--- config.mk ---
export PLATFORM = ihp-sg13g2
export DESIGN_NAME = pathfinder_search
export DESIGN_NICKNAME = d
export VERILOG_FILES = /design/src/rtl/pathfinder_pkg.sv /design/src/rtl/pathfinder_search_sync2.sv /design/src/rtl/pathfinder_search.sv
export SDC_FILE = /design/constraint.sdc
export NUM_CORES = 1
export LEC_CHECK = 0
export ABC_CLOCK_PERIOD_IN_PS = 2400
export BUFFER_PORTS_ARGS = -buffer_cell sg13g2_buf_2
export CORE_ASPECT_RATIO = 0.9
export CORE_MARGIN = 20
export CORE_UTILIZATION = 50
export CTS_CLUSTER_DIAMETER = 150
export CTS_CLUSTER_SIZE = 5
export DETAILED_ROUTE_END_ITERATION = 10
export PLACE_DENSITY = 0.78
export SYNTH_ARGS = -nofsm -noshare
export SYNTH_HDL_FRONTEND = slang
export SYNTH_HIERARCHICAL = 1
export SYNTH_SLANG_ARGS = --single-unit
--- constraint.sdc ---
create_clock -name clk -period 2.4 [get_ports clk]
set_input_delay 0.36 -clock clk [delete_from_list [all_inputs] [get_ports clk]]
set_output_delay 0.36 -clock clk [all_outputs]
set_load 0.01 [all_outputs]
--- src/rtl/pathfinder_pkg.sv ---
// ---------------------------------------------------------------------------
// pathfinder_pkg: shared FSM state type and saturating arithmetic helpers.
// Revision 1.0
// ---------------------------------------------------------------------------
`default_nettype none

package pathfinder_pkg;

  typedef enum logic [1:0] {
    ST_IDLE   = 2'd0,
    ST_SETTLE = 2'd1,
    ST_EVAL   = 2'd2,
    ST_STEP   = 2'd3
  } state_e;

  // Result is {clamped, value}; the extra bit catches overflow before clamping.
  function automatic logic [32:0] sat_add(input logic [31:0] val,
                                          input logic [31:0] step,
                                          input logic [31:0] hi);
    logic [32:0] sum;
    sum = {1'b0, val} + {1'b0, step};
    if (sum > {1'b0, hi}) begin
      return {1'b1, hi};
    end
    return sum;
  endfunction

  function automatic logic [32:0] sat_sub(input logic [31:0] val,
                                          input logic [31:0] step,
                                          input logic [31:0] lo);
    logic [32:0] diff;
    diff = {1'b0, val} - {1'b0, step};
    if (diff[32] || (diff < {1'b0, lo})) begin
      return {1'b1, lo};
    end
    return diff;
  endfunction

endpackage

`default_nettype wire

--- src/rtl/pathfinder_search_sync2.sv ---
// ---------------------------------------------------------------------------
// sync2: two-flop synchroniser for asynchronous sensor levels.
// Revision 1.0
// ---------------------------------------------------------------------------
`default_nettype none

module sync2 #(
  parameter int WIDTH = 1
) (
  input  logic             clk,
  input  logic             rst_n,
  input  logic [WIDTH-1:0] d_i,
  output logic [WIDTH-1:0] q_o
);

  logic [WIDTH-1:0] meta_q;
  logic [WIDTH-1:0] sync_q;

  always_ff @(posedge clk or negedge rst_n) begin
    if (!rst_n) begin
      meta_q <= '0;
      sync_q <= '0;
    end else begin
      meta_q <= d_i;
      sync_q <= meta_q;
    end
  end

  assign q_o = sync_q;

endmodule

`default_nettype wire

--- src/rtl/pathfinder_search.sv ---
// ---------------------------------------------------------------------------
// pathfinder_search: hill-climbing frequency/amplitude search for the rocker.
// Revision 1.0
// ---------------------------------------------------------------------------
`default_nettype none

module pathfinder_search
  import pathfinder_pkg::*;
#(
  parameter int FREQ_W        = 8,
  parameter int AMP_W         = 8,
  parameter int FREQ_MIN      = 4,
  parameter int FREQ_MAX      = 250,
  parameter int FREQ_INIT     = 64,
  parameter int FREQ_STEP     = 2,
  parameter int AMP_MIN       = 8,
  parameter int AMP_MAX       = 240,
  parameter int AMP_INIT      = 128,
  parameter int AMP_STEP      = 4,
  parameter int SETTLE_CYCLES = 16,
  parameter int STRESS_LIMIT  = 4
) (
  input  logic              clk,
  input  logic              reset,
  input  logic              enable,
  input  logic              stress,
  output logic [FREQ_W-1:0] freq,
  output logic [AMP_W-1:0]  amp,
  output logic              dir_up,
  output logic              Fplus,
  output logic              Fmin,
  output logic              Aplus,
  output logic              Amin,
  output logic              busy
);

  localparam int CNT_W = (SETTLE_CYCLES > 1) ? $clog2(SETTLE_CYCLES) : 1;
  localparam int SC_W  = $clog2(STRESS_LIMIT + 1);
  localparam logic [CNT_W-1:0] SETTLE_LOAD = CNT_W'(SETTLE_CYCLES - 1);
  localparam logic [SC_W-1:0]  LIMIT_V     = SC_W'(STRESS_LIMIT);

  state_e             state_q, state_d;
  logic [CNT_W-1:0]   cnt_q, cnt_d;
  logic [FREQ_W-1:0]  freq_q, freq_d;
  logic [AMP_W-1:0]   amp_q, amp_d;
  logic               dir_q, dir_d;
  logic               prev_q, prev_d;
  logic [SC_W-1:0]    scnt_q, scnt_d;
  logic               fplus_q, fplus_d, fmin_q, fmin_d;
  logic               aplus_q, aplus_d, amin_q, amin_d;
  logic               stress_s;

  logic [32:0]        w_freq_up, w_freq_dn, w_amp_up, w_amp_dn;
  logic [AMP_W-1:0]   w_amp_up_v, w_amp_dn_v;

  sync2 #(.WIDTH(1)) u_stress_sync (
    .clk   (clk),
    .rst_n (reset),
    .d_i   (stress),
    .q_o   (stress_s)
  );

  assign w_freq_up  = sat_add(32'(freq_q), 32'(FREQ_STEP), 32'(FREQ_MAX));
  assign w_freq_dn  = sat_sub(32'(freq_q), 32'(FREQ_STEP), 32'(FREQ_MIN));
  assign w_amp_up   = sat_add(32'(amp_q), 32'(AMP_STEP), 32'(AMP_MAX));
  assign w_amp_dn   = sat_sub(32'(amp_q), 32'(AMP_STEP), 32'(AMP_MIN));
  assign w_amp_up_v = AMP_W'(w_amp_up);
  assign w_amp_dn_v = AMP_W'(w_amp_dn);

  always_comb begin
    state_d = state_q;
    cnt_d   = cnt_q;
    freq_d  = freq_q;
    amp_d   = amp_q;
    dir_d   = dir_q;
    prev_d  = prev_q;
    scnt_d  = scnt_q;
    fplus_d = 1'b0;
    fmin_d  = 1'b0;
    aplus_d = 1'b0;
    amin_d  = 1'b0;
    if (!enable) begin
      state_d = ST_IDLE;
    end else begin
      unique case (state_q)
        ST_IDLE: begin
          state_d = ST_SETTLE;
          cnt_d   = SETTLE_LOAD;
        end
        ST_SETTLE: begin
          if (cnt_q == '0) state_d = ST_EVAL;
          else             cnt_d   = cnt_q - CNT_W'(1);
        end
        ST_EVAL: begin
          if (!stress_s) begin
            amp_d   = w_amp_dn_v;
            amin_d  = (w_amp_dn_v != amp_q);
            scnt_d  = '0;
            prev_d  = 1'b0;
            state_d = ST_SETTLE;
            cnt_d   = SETTLE_LOAD;
          end else begin
            // Stress on two evaluations in a row means the last step went the wrong way.
            if (prev_q) dir_d = ~dir_q;
            if ((scnt_q + SC_W'(1)) == LIMIT_V) begin
              amp_d   = w_amp_up_v;
              aplus_d = (w_amp_up_v != amp_q);
              scnt_d  = '0;
            end else begin
              scnt_d  = scnt_q + SC_W'(1);
            end
            prev_d  = 1'b1;
            state_d = ST_STEP;
          end
        end
        ST_STEP: begin
          if (dir_q) begin
            freq_d = FREQ_W'(w_freq_up);
            if (w_freq_up[32]) dir_d   = 1'b0;
            else               fplus_d = 1'b1;
          end else begin
            freq_d = FREQ_W'(w_freq_dn);
            if (w_freq_dn[32]) dir_d  = 1'b1;
            else               fmin_d = 1'b1;
          end
          state_d = ST_SETTLE;
          cnt_d   = SETTLE_LOAD;
        end
        default: state_d = ST_IDLE;
      endcase
    end
  end

  always_ff @(posedge clk or negedge reset) begin
    if (!reset) begin
      state_q <= ST_IDLE;
      cnt_q   <= '0;
      freq_q  <= FREQ_W'(FREQ_INIT);
      amp_q   <= AMP_W'(AMP_INIT);
      dir_q   <= 1'b1;
      prev_q  <= 1'b0;
      scnt_q  <= '0;
      fplus_q <= 1'b0;
      fmin_q  <= 1'b0;
      aplus_q <= 1'b0;
      amin_q  <= 1'b0;
    end else begin
      state_q <= state_d;
      cnt_q   <= cnt_d;
      freq_q  <= freq_d;
      amp_q   <= amp_d;
      dir_q   <= dir_d;
      prev_q  <= prev_d;
      scnt_q  <= scnt_d;
      fplus_q <= fplus_d;
      fmin_q  <= fmin_d;
      aplus_q <= aplus_d;
      amin_q  <= amin_d;
    end
  end

  assign freq   = freq_q;
  assign amp    = amp_q;
  assign dir_up = dir_q;
  assign Fplus  = fplus_q;
  assign Fmin   = fmin_q;
  assign Aplus  = aplus_q;
  assign Amin   = amin_q;
  assign busy   = (state_q != ST_IDLE);

endmodule

`default_nettype wire

Word level (Yosys, flattened, before mapping) --
Index checks and enable logic that the tools add are counted.
Storage, ports and cells: output and inout bits 22, register bits after elaboration 33
Operators by class: magnitude comparators 4, bitwise operators 1, muxes and demuxes 45, add/sub/neg operators 6, reduce and logical (&&, ||, !) cells 12, equal/unequal tests 12
Operator list (number):
- $mux W33 | 4
- $mux W8 | 7
- $lt A33 B3 Y1 const B | 1
- $lt A33 B4 Y1 const B | 1
- $mux W1 | 24
- $gt A9 B8 Y1 const B | 2
- $ne A8 B8 Y1 | 2
- $pmux W4 S3 | 1
- $add A8 B2 Y9 const B | 1
- $add A8 B3 Y9 const B | 1
- $sub A8 B2 Y9 const B | 1
- $sub A8 B3 Y9 const B | 1
- $mux W4 | 2
- $ne A2 B2 Y1 const B | 4
- $mux W2 | 3
- $mux W3 | 2
- $pmux W2 S3 | 1
- $reduce_and A3 Y1 | 2
- $eq A2 B2 Y1 const B | 2
- $logic_not A4 Y1 | 1
- $reduce_and A2 Y1 | 2
- $reduce_and A4 Y1 | 1
- $reduce_bool A2 Y1 | 2
- $sub A4 B1 Y4 const B | 1
- 10 further kinds | 11

Logic depth before layout (Yosys ltp) --
Gate-level depths: netlist of run 1.
depth after elaboration 9, gate-level depth with buffers 7, depth with buffers taken out 5

Cells and area by module --
The synthesis of run 1 kept the hierarchy.
By module, submodules not included:
- pathfinder_search | cells each 232, times used 1, area each 3423.7 um^2
- sync2 | cells each 2, times used 1, area each 98.0 um^2

Least setup slack after synthesis of run 1 --
OpenSTA, ideal clock, no wires.
kind input -> register, from in enable, to reg freq_q[6] (netlist: freq[6]), path buffers 2, stages 5, path slack 1319 ps, arrival time 953 ps, cell sequence buf_8 nand3_1 buf_1 nor4_1 nor4_2
Between the ends: cells in the longest elaborated chain, start to end 1
RTL lines:
- start, declared | line pathfinder_search.sv:25 | input logic enable,
- $reduce_and A2 Y1 (no source line)
- end signal, assigned | line pathfinder_search.sv:138 | freq_q <= FREQ_W'(FREQ_INIT);
- end signal, assigned | line pathfinder_search.sv:150 | freq_q <= freq_d;
- end, declared | line pathfinder_search.sv:44 | logic [FREQ_W-1:0] freq_q, freq_d;
No other way between the ends. A chain may end at the register's enable or synchronous reset.

Worst setup path in the final report of run 1 --
from reg state_q[1], to reg amp_q[2] (netlist: amp[2])
Between the ends: cells in the longest elaborated chain, start to end 2
RTL lines:
- start, declared | line pathfinder_search.sv:42 | state_e state_q, state_d;
- start signal, assigned | line pathfinder_search.sv:148 | state_q <= state_d;
- $eq A2 B2 Y1 | line pathfinder_search.sv:85 | unique case (state_q)
- $reduce_and A3 Y1 (no source line)
- end signal, assigned | line pathfinder_search.sv:139 | amp_q <= AMP_W'(AMP_INIT);
- end signal, assigned | line pathfinder_search.sv:151 | amp_q <= amp_d;
- end, declared | line pathfinder_search.sv:45 | logic [AMP_W-1:0] amp_q, amp_d;
No other way between the ends.

==> impl_table.tex, run 1 <==
\begin{tabular}{lr}
\hline
Metric & Value \\
\hline
\multicolumn{2}{l}{\textbf{Status}} \\
\quad Run status & finished clean \\
\multicolumn{2}{l}{\textbf{Floorplan}} \\
\quad Height of the die & between 100 and 150 um \\
\quad Core outline area & between 0.006 and 0.007 mm\^{}2 \\
\quad Num rows & 20 \\
\quad Tapcells & 0 \\
\quad Die width & about 130 um \\
\quad Area enclosed by the die boundary & approximately 0.015 mm\^{}2 \\
\quad Ports placed on the boundary & 26 \\
\quad Initial core utilization & $\sim$53\% \\
\multicolumn{2}{l}{\textbf{Setup path}} \\
\quad CP Capture Type & flop \\
\quad CP bufs+invs & 1 \\
\quad Critical Path Start Type & flop \\
\quad Ordered list of cells on the worst path & buf\_1 -> nand3b\_1 -> a21oi\_1 -> nand3\_1 -> o21ai\_1 \\
\quad Required time of the critical path & 2.49 ns \\
\quad Peak fanout along the critical path & 7 \\
\quad Type of the worst setup path & flop to flop \\
\quad Kind of cell adding the most delay to the critical path & simple AND/OR/NAND/NOR gates \\
\quad Delay of the slowest critical-path stage & around 0.3 ns \\
\quad Worst-path cell with the longest stage delay & a21oi\_1 \\
\quad CP Data Arrival Time & 1.33 ns \\
\multicolumn{2}{l}{\textbf{CTS}} \\
\quad Clock sinks & 32 \\
\quad Maximum clock path buffer count & 2 \\
\quad Skew-Pair Late Insertion Delay & 0.22 ns \\
\quad Number of buffers inserted during clock tree synthesis & 9 \\
\quad Post-CTS setup repair buffer count & 0 \\
\quad H-tree depth reported by CTS & 3 \\
\quad Clock edge transition at the registers on the reported setup and hold paths & 0.04 ns \\
\quad CTS-repair resized insts & 0 \\
\quad Clock tree from TritonCTS & done \\
\quad Cts-stage hold buffer count & 0 \\
\quad Clock tree root driver cell & buf\_4 \\
\multicolumn{2}{l}{\textbf{Run}} \\
\quad MaxCap Viol Count & 0 \\
\multicolumn{2}{l}{\textbf{Detailed routing}} \\
\quad Starting DRC count in detailed routing & 42 \\
\quad Residual DRC count & 0 \\
\quad Vias after detailed routing & about 1700 \\
\quad Vias per cell & between 6 and 7 \\
\quad DRT Wirelength & between 6000 and 7000 um \\
\quad Count of antenna-violating nets left after detailed routing & 0 \\
\quad First-pass DRT Iterations & 4 \\
\quad Routed wirelength normalized by instance count & between 20 and 25 um \\
\multicolumn{2}{l}{\textbf{Synthesis}} \\
\quad Area of the mapped netlist & $\sim$0.0035 mm\^{}2 \\
\quad Number of flip-flops and latches in the synthesized netlist & 32 \\
\quad Post-synthesis area per instance & about 15 um\^{}2 \\
\quad Post-Synthesis Cells & approximately 230 \\
\quad Dominant register cell in the synthesized netlist & dfrbpq\_1 \\
\quad Leading post-synthesis cells by cell area & dfrbpq\_1, o21ai\_1, a21oi\_1, nand2\_1, nor3\_1 \\
\quad Post-synth top area cell & dfrbpq\_1 \\
\quad Share of Yosys cell area claimed by the top area cell type & $\sim$45\% \\
\quad Sequential cell area fraction in the yosys report & between 40\% and 50\% \\
\quad Synth unique cells & 33 \\
\quad Mapped Nets & $\sim$240 \\
\quad Yosys synthesis warning count & 4 \\
\multicolumn{2}{l}{\textbf{Finish}} \\
\quad Area growth from synthesis to final layout & 7.625\% \\
\quad Most common cell after layout, fill and taps aside & dfrbpq\_1 \\
\quad Cell Count, Final, Fillers Out & between 200 and 300 \\
\quad Finished layout cell area & about 0.0038 mm\^{}2 \\
\quad Layout cell share with drive strength beyond 1 & approximately 16\% \\
\quad Most frequent cells in the layout & dfrbpq\_1, o21ai\_1, a21oi\_1 \\
\quad Post-Route Utilization & between 50\% and 60\% \\
\quad Net count reported at finish & $\sim$280 \\
\quad Antenna fix cells & 0 \\
\multicolumn{2}{l}{\textbf{Pwr}} \\
\quad Power per standard cell area & 284.5 mW/mm\^{}2 \\
\quad Max rail drop VDD & 0.002519 V \\
\quad Total power of the final layout & between 1 and 1.5 mW \\
\quad Leakage power & 192.8 nW \\
\multicolumn{2}{l}{\textbf{Timing}} \\
\quad Aggregate negative setup slack & 0 ns \\
\quad Slew at the pin with the worst max-slew slack & around 0.34 ns \\
\quad Min Tclk post-route & around 1.2 ns \\
\quad Final Max Slew Viols & 0 \\
\quad Slew headroom & about 87\% \\
\quad Total of endpoints with negative setup slack in the final report & 0 \\
\quad Pins over their fanout limit & 0 \\
\quad Worst hold-check slack & between 0.15 and 0.2 ns \\
\quad Final Hold Viols & 0 \\
\quad RSZ-0062 raised after global routing & no \\
\quad Setup ws final & 1.154 ns \\
\quad Part of the cycle the worst path needs & 51.91\% \\
\quad Worst setup skew after layout & approximately 0.0039 ns \\
\quad Maximum clock rate & 802.7 MHz \\
\multicolumn{2}{l}{\textbf{Worst hold path}} \\
\quad Type of the most critical hold path & flop to flop \\
\multicolumn{2}{l}{\textbf{Placement}} \\
\quad Number of cells after detailed placement & approximately 260 \\
\quad Buffers added on ports & 24 \\
\quad Detailed Place HPWL & approximately 4600 um \\
\quad Post-Place Setup Slack & $\sim$1.1 ns \\
\quad Placed cell areas & approximately 0.0037 mm\^{}2 \\
\quad Final Wtd Congestion & around 0.48 \\
\multicolumn{2}{l}{\textbf{Global route}} \\
\quad Global-route wire length before repair & around 9900 um \\
\quad Aggregate global-route resource usage & around 5.7\% \\
\quad Vias in the first global route & 1729 \\
\quad Initial antenna violation count & 0 \\
\quad Total overflow reported by the global router & 0 \\
\quad Largest net degree at the start of global routing & 9 \\
\hline
\end{tabular}
path summary, 6_finish.rpt:
kind	cells after the start	to	start	slack, ns
hold / removal	0	u_stress_sync/q_o$_DFF_PN0_	u_stress_sync/meta_q$_DFF_PN0_	0.20
max in group asynchronous	3	Amin$_DFF_PN0_	reset	1.48
hold reg to reg	0	u_stress_sync/q_o$_DFF_PN0_	u_stress_sync/meta_q$_DFF_PN0_	0.20
setup reg to reg	5	amp[2]$_DFFE_PN0P_	state_q[1]$_DFFE_PN0P_	1.15
setup / recovery	5	amp[2]$_DFFE_PN0P_	state_q[1]$_DFFE_PN0P_	1.15
min in group asynchronous	1	cnt_q[1]$_DFFE_PN0P_	reset	0.36
Yosys cell counts, types with 3 or more instances:
cell type,instances
dfrbpq_1,32
o21ai_1,30
a21oi_1,27
nand2_1,17
nor2_1,16
nor3_1,13
nand3_1,12
inv_1,10
nor2b_1,7
a21o_1,6
and2_1,6
buf_1,6
nand2b_1,6
or2_1,6
nand3b_1,5
nor4_1,5
buf_8,4
a22oi_1,3
and3_2,3
buf_2,3
layer usage:
metal   track usage [%]  wire, um  up-vias
Metal2            14.25      3191      782
Metal5                0         0        -
Metal1                -         -      914
Metal4                0        81        0
Metal3            9.196      2786       22
logic make-up (layout without fill, tap and decap cells):
family | after synthesis | in the layout | share of synthesized area, %
DFF | 32 | 32 | 44.51
and+or+nand+nor | 108 | 108 | 28.96
buffers and inverters | 25 | 62 | 7.728
xor gates and xnor gates | 1 | 1 | 0.4122
other | 1 | 1 | 0.2061
AOI/OAI and AO/OA | 67 | 67 | 18.18
power breakdown:
part	total [mW]	internal (mW)	switching [mW]
clock network	0.254	0.137	0.117
registers	0.755	0.738	0.0177
logic	0.0693	0.0281	0.0412
total	1.08	0.902	0.176
area by class of cell:
type	instances	area, um^2
Tie cell	1	7.258
Clock buffer	9	130.6
Inverter	11	61.69
Timing Repair Buffer	42	348.4
Multi-Input combinational cell	176	1675
Sequential cell	32	1568
Fill cell	382	2850
flip-flops by register name, summed over array words and instances, names as in the netlist:
name / flops
freq: 7
prev_q: 1
dir_up: 1
Amin: 1
cnt_q: 4
amp: 8
u_stress_sync/q_o: 1
Fplus: 1
Aplus: 1
Fmin: 1
scnt_q: 3
u_stress_sync/meta_q: 1
state_q: 2
worst reg2reg max path, delay by kind of cell, from the launching register on:
family	cells	stage delay (ns)
buffers and inverters	1	0.15
AOI/OAI and AO/OA	2	0.36
and+or+nand+nor	2	0.40
DFF	1	0.20
(Power assumes the default switching activity.)
==> run 2: changes to the inputs <==
ABC_AREA = 1   (was not set)
ABC_CLOCK_PERIOD_IN_PS = 1100   (was 2400)
PLACE_DENSITY = 0.82   (was 0.78)
clock period = 1.1 ns   (was 2.4 ns; I/O delays follow)
==> impl_table.tex, run 2 <==
\begin{tabular}{lr}
\hline
Metric & Value \\
\hline
\multicolumn{2}{l}{\textbf{Synthesis}} \\
\quad Combinational family with the most area after synthesis & simple AND/OR/NAND/NOR gates (unchanged) \\
\quad Xor/xnor cell area share of the yosys netlist & 2.577\% (was 0.4122\%) \\
\quad Post-Synthesis Cells & 247 (was 234) \\
\quad Most frequent cell after synthesis & nand2\_1 (was dfrbpq\_1) \\
\quad Share of Yosys cell area claimed by the top area cell type & 46.38\% (was 44.51\%) \\
\quad Area of the mapped netlist & 0.003380 mm\^{}2 (was 0.003522 mm\^{}2) \\
\quad Yosys synthesis warning count & 4 (unchanged) \\
\quad Dominant register cell in the synthesized netlist & dfrbpq\_1 (unchanged) \\
\quad Post-synthesis compound-gate area fraction & 12.50\% (was 18.18\%) \\
\quad Share of synthesized area spent on multiplexers & 0\% (unchanged) \\
\quad Mapped Nets & 251 (was 238) \\
\quad Basic-gate share of the synthesized area counting and, or, nand and nor cells & 30.22\% (was 28.96\%) \\
\quad Post-synth top area cell & dfrbpq\_1 (unchanged) \\
\quad Cell types with the highest counts after synthesis & nand2\_1, inv\_1, dfrbpq\_1 (was dfrbpq\_1, o21ai\_1, a21oi\_1) \\
\quad Synth unique cells & 23 (was 33) \\
\quad Sequential cell area fraction in the yosys report & 46.38\% (was 44.51\%) \\
\quad Leading post-synthesis cells by cell area & dfrbpq\_1, nand2\_1, nor2\_1, a21oi\_1, inv\_1 (was dfrbpq\_1, o21ai\_1, a21oi\_1, nand2\_1, nor3\_1) \\
\quad Number of flip-flops and latches in the synthesized netlist & 32 (unchanged) \\
\quad Post-synthesis area per instance & 13.69 um\^{}2 (was 15.05 um\^{}2) \\
\multicolumn{2}{l}{\textbf{Placement}} \\
\quad Buffers added on ports & 24 (unchanged) \\
\quad Final Wtd Congestion & 0.4945 (was 0.4828) \\
\quad Placed cell areas & 0.003656 mm\^{}2 (was 0.003660 mm\^{}2) \\
\quad Detailed Place HPWL & 4483 um (was 4625 um) \\
\multicolumn{2}{l}{\textbf{Worst hold path}} \\
\quad Type of the most critical hold path & input port to flop (was flop to flop) \\
\multicolumn{2}{l}{\textbf{Global route}} \\
\quad Global-route wire length before repair & 9532 um (was 9892 um) \\
\quad Largest net degree at the start of global routing & 9 (unchanged) \\
\quad Vias in the first global route & 1716 (was 1729) \\
\quad Initial antenna violation count & 0 (unchanged) \\
\quad Aggregate global-route resource usage & 5.726\% (was 5.719\%) \\
\quad Total overflow reported by the global router & 0 (unchanged) \\
\multicolumn{2}{l}{\textbf{Pwr}} \\
\quad Power per standard cell area & 614.1 mW/mm\^{}2 (was 284.5 mW/mm\^{}2) \\
\quad Leakage power & 166.9 nW (was 192.8 nW) \\
\quad Max rail drop VDD & 0.01212 V (was 0.002519 V) \\
\multicolumn{2}{l}{\textbf{Finish}} \\
\quad Net count reported at finish & 297 (was 277) \\
\quad Antenna fix cells & 0 (unchanged) \\
\quad Count of filler cells inserted in the layout & 333 (was 382) \\
\quad Area growth from synthesis to final layout & 12.77\% (was 7.625\%) \\
\quad Most frequent cells in the layout & nand2\_1, inv\_1, dfrbpq\_1 (was dfrbpq\_1, o21ai\_1, a21oi\_1) \\
\quad Layout cell share with drive strength beyond 1 & 22.34\% (was 16.24\%) \\
\quad Most common cell after layout, fill and taps aside & nand2\_1 (was dfrbpq\_1) \\
\quad Finished layout cell area & 0.003812 mm\^{}2 (was 0.003790 mm\^{}2) \\
\quad Area occupied by multi-input gates & 0.001542 mm\^{}2 (was 0.001675 mm\^{}2) \\
\quad Max FFs per register & 8 (unchanged) \\
\quad Total area of sequential cells & 0.001573 mm\^{}2 (was 0.001568 mm\^{}2) \\
\multicolumn{2}{l}{\textbf{Floorplan}} \\
\quad Die width & 126.7 um (was 128.5 um) \\
\quad Core outline area & 0.006205 mm\^{}2 (was 0.006641 mm\^{}2) \\
\quad Height of the die & 118 um (was 119.6 um) \\
\quad Ports placed on the boundary & 26 (unchanged) \\
\quad Initial core utilization & 54.47\% (was 53.03\%) \\
\quad Area enclosed by the die boundary & 0.01495 mm\^{}2 (was 0.01537 mm\^{}2) \\
\quad Num rows & 19 (was 20) \\
\quad Tapcells & 0 (unchanged) \\
\multicolumn{2}{l}{\textbf{Setup path}} \\
\quad CP bufs+invs & 1 (unchanged) \\
\quad Worst-path cell with the longest stage delay & dfrbpq\_2 (was a21oi\_1) \\
\quad Critical Path Start Type & flop (unchanged) \\
\quad CP Data Arrival Time & 1.14 ns (was 1.33 ns) \\
\quad CP Capture Type & flop (unchanged) \\
\quad Kind of cell adding the most delay to the critical path & simple AND/OR/NAND/NOR gates (unchanged) \\
\quad Required time of the critical path & 1.20 ns (was 2.49 ns) \\
\quad Ordered list of cells on the worst path & inv\_4 -> nand2\_1 -> nor2\_2 -> nand3\_1 -> nand2\_1 -> nand2\_2 -> nand3\_1 -> nand2\_1 -> nand2\_1 (was buf\_1 -> nand3b\_1 -> a21oi\_1 -> nand3\_1 -> o21ai\_1) \\
\quad Delay of the slowest critical-path stage & 0.21 ns (was 0.30 ns) \\
\quad Type of the worst setup path & flop to flop (unchanged) \\
\quad Peak fanout along the critical path & 5 (was 7) \\
\quad Cell type with the highest occurrence count on the critical path & nand2\_1 \\
\multicolumn{2}{l}{\textbf{Detailed routing}} \\
\quad Vias after detailed routing & 1677 (was 1718) \\
\quad Residual DRC count & 0 (unchanged) \\
\quad First-pass DRT Iterations & 4 (unchanged) \\
\quad DRT Wirelength & 5813 um (was 6059 um) \\
\quad Routed wirelength normalized by instance count & 19.98 um (was 22.36 um) \\
\quad Starting DRC count in detailed routing & 83 (was 42) \\
\quad Count of antenna-violating nets left after detailed routing & 0 (unchanged) \\
\quad Vias per cell & 5.763 (was 6.339) \\
\multicolumn{2}{l}{\textbf{CTS}} \\
\quad Clock tree root driver cell & buf\_4 (unchanged) \\
\quad Clock tree from TritonCTS & done (unchanged) \\
\quad Maximum clock path buffer count & 2 (unchanged) \\
\quad Clock sinks & 32 (unchanged) \\
\quad Clock edge transition at the registers on the reported setup and hold paths & 0.04 ns (about the same) \\
\quad Skew-Pair Late Insertion Delay & 0.22 ns (about the same) \\
\quad H-tree depth reported by CTS & 3 (unchanged) \\
\quad Number of buffers inserted during clock tree synthesis & 9 (unchanged) \\
\multicolumn{2}{l}{\textbf{Timing}} \\
\quad Maximum clock rate & 964.7 MHz (was 802.7 MHz) \\
\quad Worst hold-check slack & 0.03296 ns (was 0.1981 ns) \\
\quad Min Tclk post-route & 1.037 ns (was 1.246 ns) \\
\quad Pins over their fanout limit & 0 (unchanged) \\
\quad Slew headroom & 88.76\% (was 86.60\%) \\
\quad Final Max Slew Viols & 0 (unchanged) \\
\quad Total of endpoints with negative setup slack in the final report & 0 (unchanged) \\
\quad RSZ-0062 raised after global routing & yes (was no) \\
\quad Part of the cycle the worst path needs & 94.23\% (was 51.91\%) \\
\quad Worst setup skew after layout & 0.006829 ns (was 0.003919 ns) \\
\quad Final Hold Viols & 0 (unchanged) \\
\quad Slew at the pin with the worst max-slew slack & 0.2818 ns (was 0.3360 ns) \\
\multicolumn{2}{l}{\textbf{Status}} \\
\quad Run status & finished clean (unchanged) \\
\multicolumn{2}{l}{\textbf{Run}} \\
\quad MaxCap Viol Count & 0 (unchanged) \\
\hline
\end{tabular}
==> run 2: path summary, 6_finish.rpt <==
path / start / end / slack [ns] / cells past startpoint
setup / recovery: freq[4]$_DFFE_PN0P_ / freq[2]$_DFFE_PN0P_ / 0.06 / 9
setup reg to reg: freq[4]$_DFFE_PN0P_ / freq[2]$_DFFE_PN0P_ / 0.06 / 9
max in group asynchronous: reset / freq[3]$_DFFE_PN0P_ / 0.67 / 2
hold / removal: stress / u_stress_sync/meta_q$_DFF_PN0_ / 0.03 / 1
hold reg to reg: u_stress_sync/meta_q$_DFF_PN0_ / u_stress_sync/q_o$_DFF_PN0_ / 0.20 / 0
min in group asynchronous: reset / freq[6]$_DFFE_PN1P_ / 0.31 / 2
==> run 2: report_power, final <==
group,internal (mW),switching [mW]
registers,1.58,0.0260
clock network,0.298,0.264
logic,0.0641,0.107
total,1.94,0.397
==> run 2: cell type report <==
type / instances / share of cell area (%)
Tie cell: 1 / 0.1904
Multi-Input combinational cell: 171 / 40.46
Timing Repair Buffer: 39 / 8.615
Clock buffer: 9 / 3.427
Sequential cell: 32 / 41.27
Inverter: 39 / 6.045
==> run 2: worst reg2reg max path, stage by stage (launching register included) <==
cell and delay [ns]:
dfrbpq_2 0.21, inv_4 0.05, nand2_1 0.12, nor2_2 0.11, nand3_1 0.14, nand2_1 0.07, nand2_2 0.08, nand3_1 0.05
nand2_1 0.06, nand2_1 0.04
==> run 2: routing by layer <==
metal   part of all wire (%)  wire length, um  track usage (%)
Metal3                    45             2626            9.187
Metal2                    52             3029            14.32
Metal5                     0                0                0
Metal4                   2.7              157                0
==> run 2: what timing repair did <==
action	CTS	global route
gates resized for setup	0	5
hold buffers	0	0
endpoints found under the setup margin	0	9
setup buffers	0	1
==> run 2: cells by family (layout without fill, tap and decap cells) <==
kind of cell	after synthesis	after routing
DFF	32	32
AOI/OAI and AO/OA	43	43
and+or+nand+nor	122	122
buffers and inverters	43	87
other	1	1
xor gates and xnor gates	6	6
==> run 2: per-stage QoR <==
stage               setup slack (ns)  utilization [%]  std cells  setup TNS (ns)  power [mW]
finish                       0.06345            61.43        291               0       2.341
global route                -0.04797            61.43        291         -0.1014       2.418
CTS                          0.04094            61.02        290               0       2.353
detailed placement           0.04418            58.92        281               0       1.791
global placement             0.07643            58.92        281               0       1.786
floorplan                     0.1665                -        247               0       1.726
==> run 3: changes to the inputs <==
ABC_AREA = not set   (was 1)
PLACE_DENSITY = 0.81   (was 0.82)
==> impl_table.tex, run 3 (synthesis results as in run 1) <==
\begin{tabular}{lr}
\hline
Metric & Value \\
\hline
\multicolumn{2}{l}{\textbf{Setup path}} \\
\quad Destination of the critical timing path & freq[3]\$\_DFFE\_PN0P\_ (was freq[2]\$\_DFFE\_PN0P\_) \\
\quad Setup slack of the worst register-to-register path & 0.08 ns (was 0.06 ns) \\
\quad CP Capture Type & flop (unchanged) \\
\quad Count of cell instances traversed by the critical path & 6 (was 9) \\
\quad CP bufs+invs & 2 (was 1) \\
\quad Required time of the critical path & 1.21 ns (was 1.20 ns) \\
\quad Cells on worst reg2reg path & 6 (was 9) \\
\quad CP Data Arrival Time & 1.13 ns (was 1.14 ns) \\
\quad Critical Path Start Type & flop (unchanged) \\
\quad Peak fanout along the critical path & 7 (was 5) \\
\quad Delay of the slowest critical-path stage & 0.26 ns (was 0.21 ns) \\
\quad Type of the worst setup path & flop to flop (unchanged) \\
\quad Kind of cell adding the most delay to the critical path & flip-flops (was simple AND/OR/NAND/NOR gates) \\
\quad Worst flop-to-flop path startpoint & freq[3]\$\_DFFE\_PN0P\_ (was freq[4]\$\_DFFE\_PN0P\_) \\
\quad Endpoint of the worst-slack reg-to-reg timing path & freq[3]\$\_DFFE\_PN0P\_ (was freq[2]\$\_DFFE\_PN0P\_) \\
\quad Ordered list of cells on the worst path & inv\_2 -> nor4\_2 -> buf\_1 -> o21ai\_1 -> a21oi\_1 -> a21o\_1 (was inv\_4 -> nand2\_1 -> nor2\_2 -> nand3\_1 -> nand2\_1 -> nand2\_2 -> nand3\_1 -> nand2\_1 -> nand2\_1) \\
\quad Worst-path cell with the longest stage delay & dfrbpq\_1 (was dfrbpq\_2) \\
\quad Launch point of the worst path & freq[3]\$\_DFFE\_PN0P\_ (was freq[4]\$\_DFFE\_PN0P\_) \\
\multicolumn{2}{l}{\textbf{Finish}} \\
\quad Most common cell after layout, fill and taps aside & dfrbpq\_1 (was nand2\_1) \\
\quad Area occupied by multi-input gates & 0.001682 mm\^{}2 (was 0.001542 mm\^{}2) \\
\quad Area growth from synthesis to final layout & 10.92\% (was 12.77\%) \\
\quad Post-Route Utilization & 58.83\% (was 61.43\%) \\
\quad Antenna fix cells & 0 (unchanged) \\
\quad Max FFs per register & 8 (unchanged) \\
\quad Cell Count, Final, Fillers Out & 285 (was 291) \\
\quad Layout cell share with drive strength beyond 1 & 17.54\% (was 22.34\%) \\
\quad Count of filler cells inserted in the layout & 374 (was 333) \\
\quad Total area of sequential cells & 0.001568 mm\^{}2 (was 0.001573 mm\^{}2) \\
\quad Net count reported at finish & 291 (was 297) \\
\quad Most frequent cells in the layout & dfrbpq\_1, o21ai\_1, buf\_2, buf\_1, a21oi\_1 (was nand2\_1, inv\_1, dfrbpq\_1) \\
\multicolumn{2}{l}{\textbf{Global route}} \\
\quad Total overflow reported by the global router & 0 (unchanged) \\
\quad Largest net degree at the start of global routing & 9 (unchanged) \\
\quad Vias in the first global route & 1766 (was 1716) \\
\quad Initial antenna violation count & 0 (unchanged) \\
\quad Aggregate global-route resource usage & 5.954\% (was 5.726\%) \\
\quad Global-route wire length before repair & 10110 um (was 9532 um) \\
\multicolumn{2}{l}{\textbf{Worst hold path}} \\
\quad Type of the most critical hold path & input port to flop (unchanged) \\
\multicolumn{2}{l}{\textbf{Floorplan}} \\
\quad Ports placed on the boundary & 26 (unchanged) \\
\quad Initial core utilization & 53.03\% (was 54.47\%) \\
\quad Num rows & 20 (was 19) \\
\quad Die width & 128.5 um (was 126.7 um) \\
\quad Tapcells & 0 (unchanged) \\
\quad Area enclosed by the die boundary & 0.01537 mm\^{}2 (was 0.01495 mm\^{}2) \\
\quad Core outline area & 0.006641 mm\^{}2 (was 0.006205 mm\^{}2) \\
\quad Height of the die & 119.6 um (was 118 um) \\
\multicolumn{2}{l}{\textbf{CTS}} \\
\quad Maximum clock path buffer count & 2 (unchanged) \\
\quad Clock tree from TritonCTS & done (unchanged) \\
\quad H-tree depth reported by CTS & 3 (unchanged) \\
\quad Clock tree root driver cell & buf\_4 (unchanged) \\
\quad Clock sinks & 32 (unchanged) \\
\quad Clock edge transition at the registers on the reported setup and hold paths & 0.04 ns (about the same) \\
\quad Skew-Pair Late Insertion Delay & 0.22 ns (about the same) \\
\quad Number of buffers inserted during clock tree synthesis & 9 (unchanged) \\
\quad Post-CTS setup repair buffer count & 0 (unchanged) \\
\multicolumn{2}{l}{\textbf{Detailed routing}} \\
\quad Routed length on Metal3 & 2883 um (was 2626 um) \\
\quad Residual DRC count & 0 (unchanged) \\
\quad Routed wirelength normalized by instance count & 21.70 um (was 19.98 um) \\
\quad Vias after detailed routing & 1814 (was 1677) \\
\quad Metal2 Wirelength & 3039 um (was 3029 um) \\
\quad Count of antenna-violating nets left after detailed routing & 0 (unchanged) \\
\quad First-pass DRT Iterations & 4 (unchanged) \\
\quad DRT Wirelength & 6185 um (was 5813 um) \\
\quad Total length of routed Metal4 wires & 262 um (was 157 um) \\
\quad Starting DRC count in detailed routing & 102 (was 83) \\
\quad Vias per cell & 6.365 (was 5.763) \\
\multicolumn{2}{l}{\textbf{Status}} \\
\quad Run status & finished clean (unchanged) \\
\multicolumn{2}{l}{\textbf{Timing}} \\
\quad Slew headroom & 91.09\% (was 88.76\%) \\
\quad Final Hold Viols & 0 (unchanged) \\
\quad Aggregate negative setup slack & 0 ns (unchanged) \\
\quad Min Tclk post-route & 1.022 ns (was 1.037 ns) \\
\quad Slew at the pin with the worst max-slew slack & 0.2233 ns (was 0.2818 ns) \\
\quad Final Max Slew Viols & 0 (unchanged) \\
\quad RSZ-0062 raised after global routing & yes (unchanged) \\
\quad Part of the cycle the worst path needs & 92.94\% (was 94.23\%) \\
\quad Pins over their fanout limit & 0 (unchanged) \\
\quad Worst setup skew after layout & 0.006255 ns (was 0.006829 ns) \\
\quad Maximum clock rate & 978.1 MHz (was 964.7 MHz) \\
\quad Total of endpoints with negative setup slack in the final report & 0 (unchanged) \\
\multicolumn{2}{l}{\textbf{Pwr}} \\
\quad Max rail drop VDD & 0.006260 V (was 0.01212 V) \\
\quad Leakage power & 188.4 nW (was 166.9 nW) \\
\quad Power per standard cell area & 606.7 mW/mm\^{}2 (was 614.1 mW/mm\^{}2) \\
\multicolumn{2}{l}{\textbf{Placement}} \\
\quad Detailed Place HPWL & 4739 um (was 4483 um) \\
\quad Number of cells after detailed placement & 276 (was 281) \\
\quad Final Wtd Congestion & 0.4862 (was 0.4945) \\
\quad Buffers added on ports & 24 (unchanged) \\
\multicolumn{2}{l}{\textbf{Run}} \\
\quad MaxCap Viol Count & 0 (unchanged) \\
\hline
\end{tabular}
==> run 3: how the worst min path moves through the flow <==
| stage | startpoint | end | cells after the start |
|---|---|---|---|
| 6_report | stress | u_stress_sync/meta_q$_DFF_PN0_ | 1 |
| 5_1_grt | stress | u_stress_sync/meta_q$_DFF_PN0_ | 1 |
| 4_1_cts | stress | u_stress_sync/meta_q$_DFF_PN0_ | 1 |
| 3_5_place_dp | u_stress_sync/meta_q$_DFF_PN0_ | u_stress_sync/q_o$_DFF_PN0_ | 0 |
| 3_3_place_gp | u_stress_sync/meta_q$_DFF_PN0_ | u_stress_sync/q_o$_DFF_PN0_ | 0 |
| 2_1_floorplan | u_stress_sync/meta_q$_DFF_PN0_ | u_stress_sync/q_o$_DFF_PN0_ | 0 |
==> run 3: what timing repair did <==
item | 4_1_cts | 5_1_grt
setup endpoints to repair | 0 | 4
hold endpoints to repair | 0 | 0
hold buffers | 0 | 0
gates resized for setup | 0 | 3
==> run 3: layout make-up <==
class	instances	share of cell area, %
clock buffers	9	3.344
tie cells	1	0.1858
multi-input cells	176	43.06
repair buffers	56	11.70
flip-flops and latches	32	40.13
inverters	11	1.579
==> run 3: where the power goes <==
group	internal [mW]	total (mW)	switching (mW)
Sequential	1.61	1.65	0.0419
Combinational	0.0642	0.155	0.0906
Clock	0.298	0.564	0.266
Total	1.97	2.37	0.398
==> run 3: per-stage QoR <==
| stage | instance area [um^2] | setup WS (ns) | hold WS (ns) | total power [mW] |
|---|---|---|---|---|
| 2_1_floorplan | 3522 | 0.06955 | 0.1836 | 1.773 |
| 3_3_place_gp | 3767 | 0.1144 | 0.1857 | 1.813 |
| 3_5_place_dp | 3767 | 0.09069 | 0.1842 | 1.820 |
| 4_1_cts | 3897 | 0.07612 | 0.01948 | 2.387 |
| 5_1_grt | 3906 | -0.001338 | 0.002607 | 2.451 |
| 6_report | 3906 | 0.07762 | 0.03140 | 2.370 |
==> run 3: routing by layer <==
metal   up-vias  GRT usage, %  part of all wire [%]
Metal5        -             0                     0
Metal4        0             0                   4.2
Metal3       55         10.19                    47
Metal2      814         14.04                    49
Metal1      945             -                     -
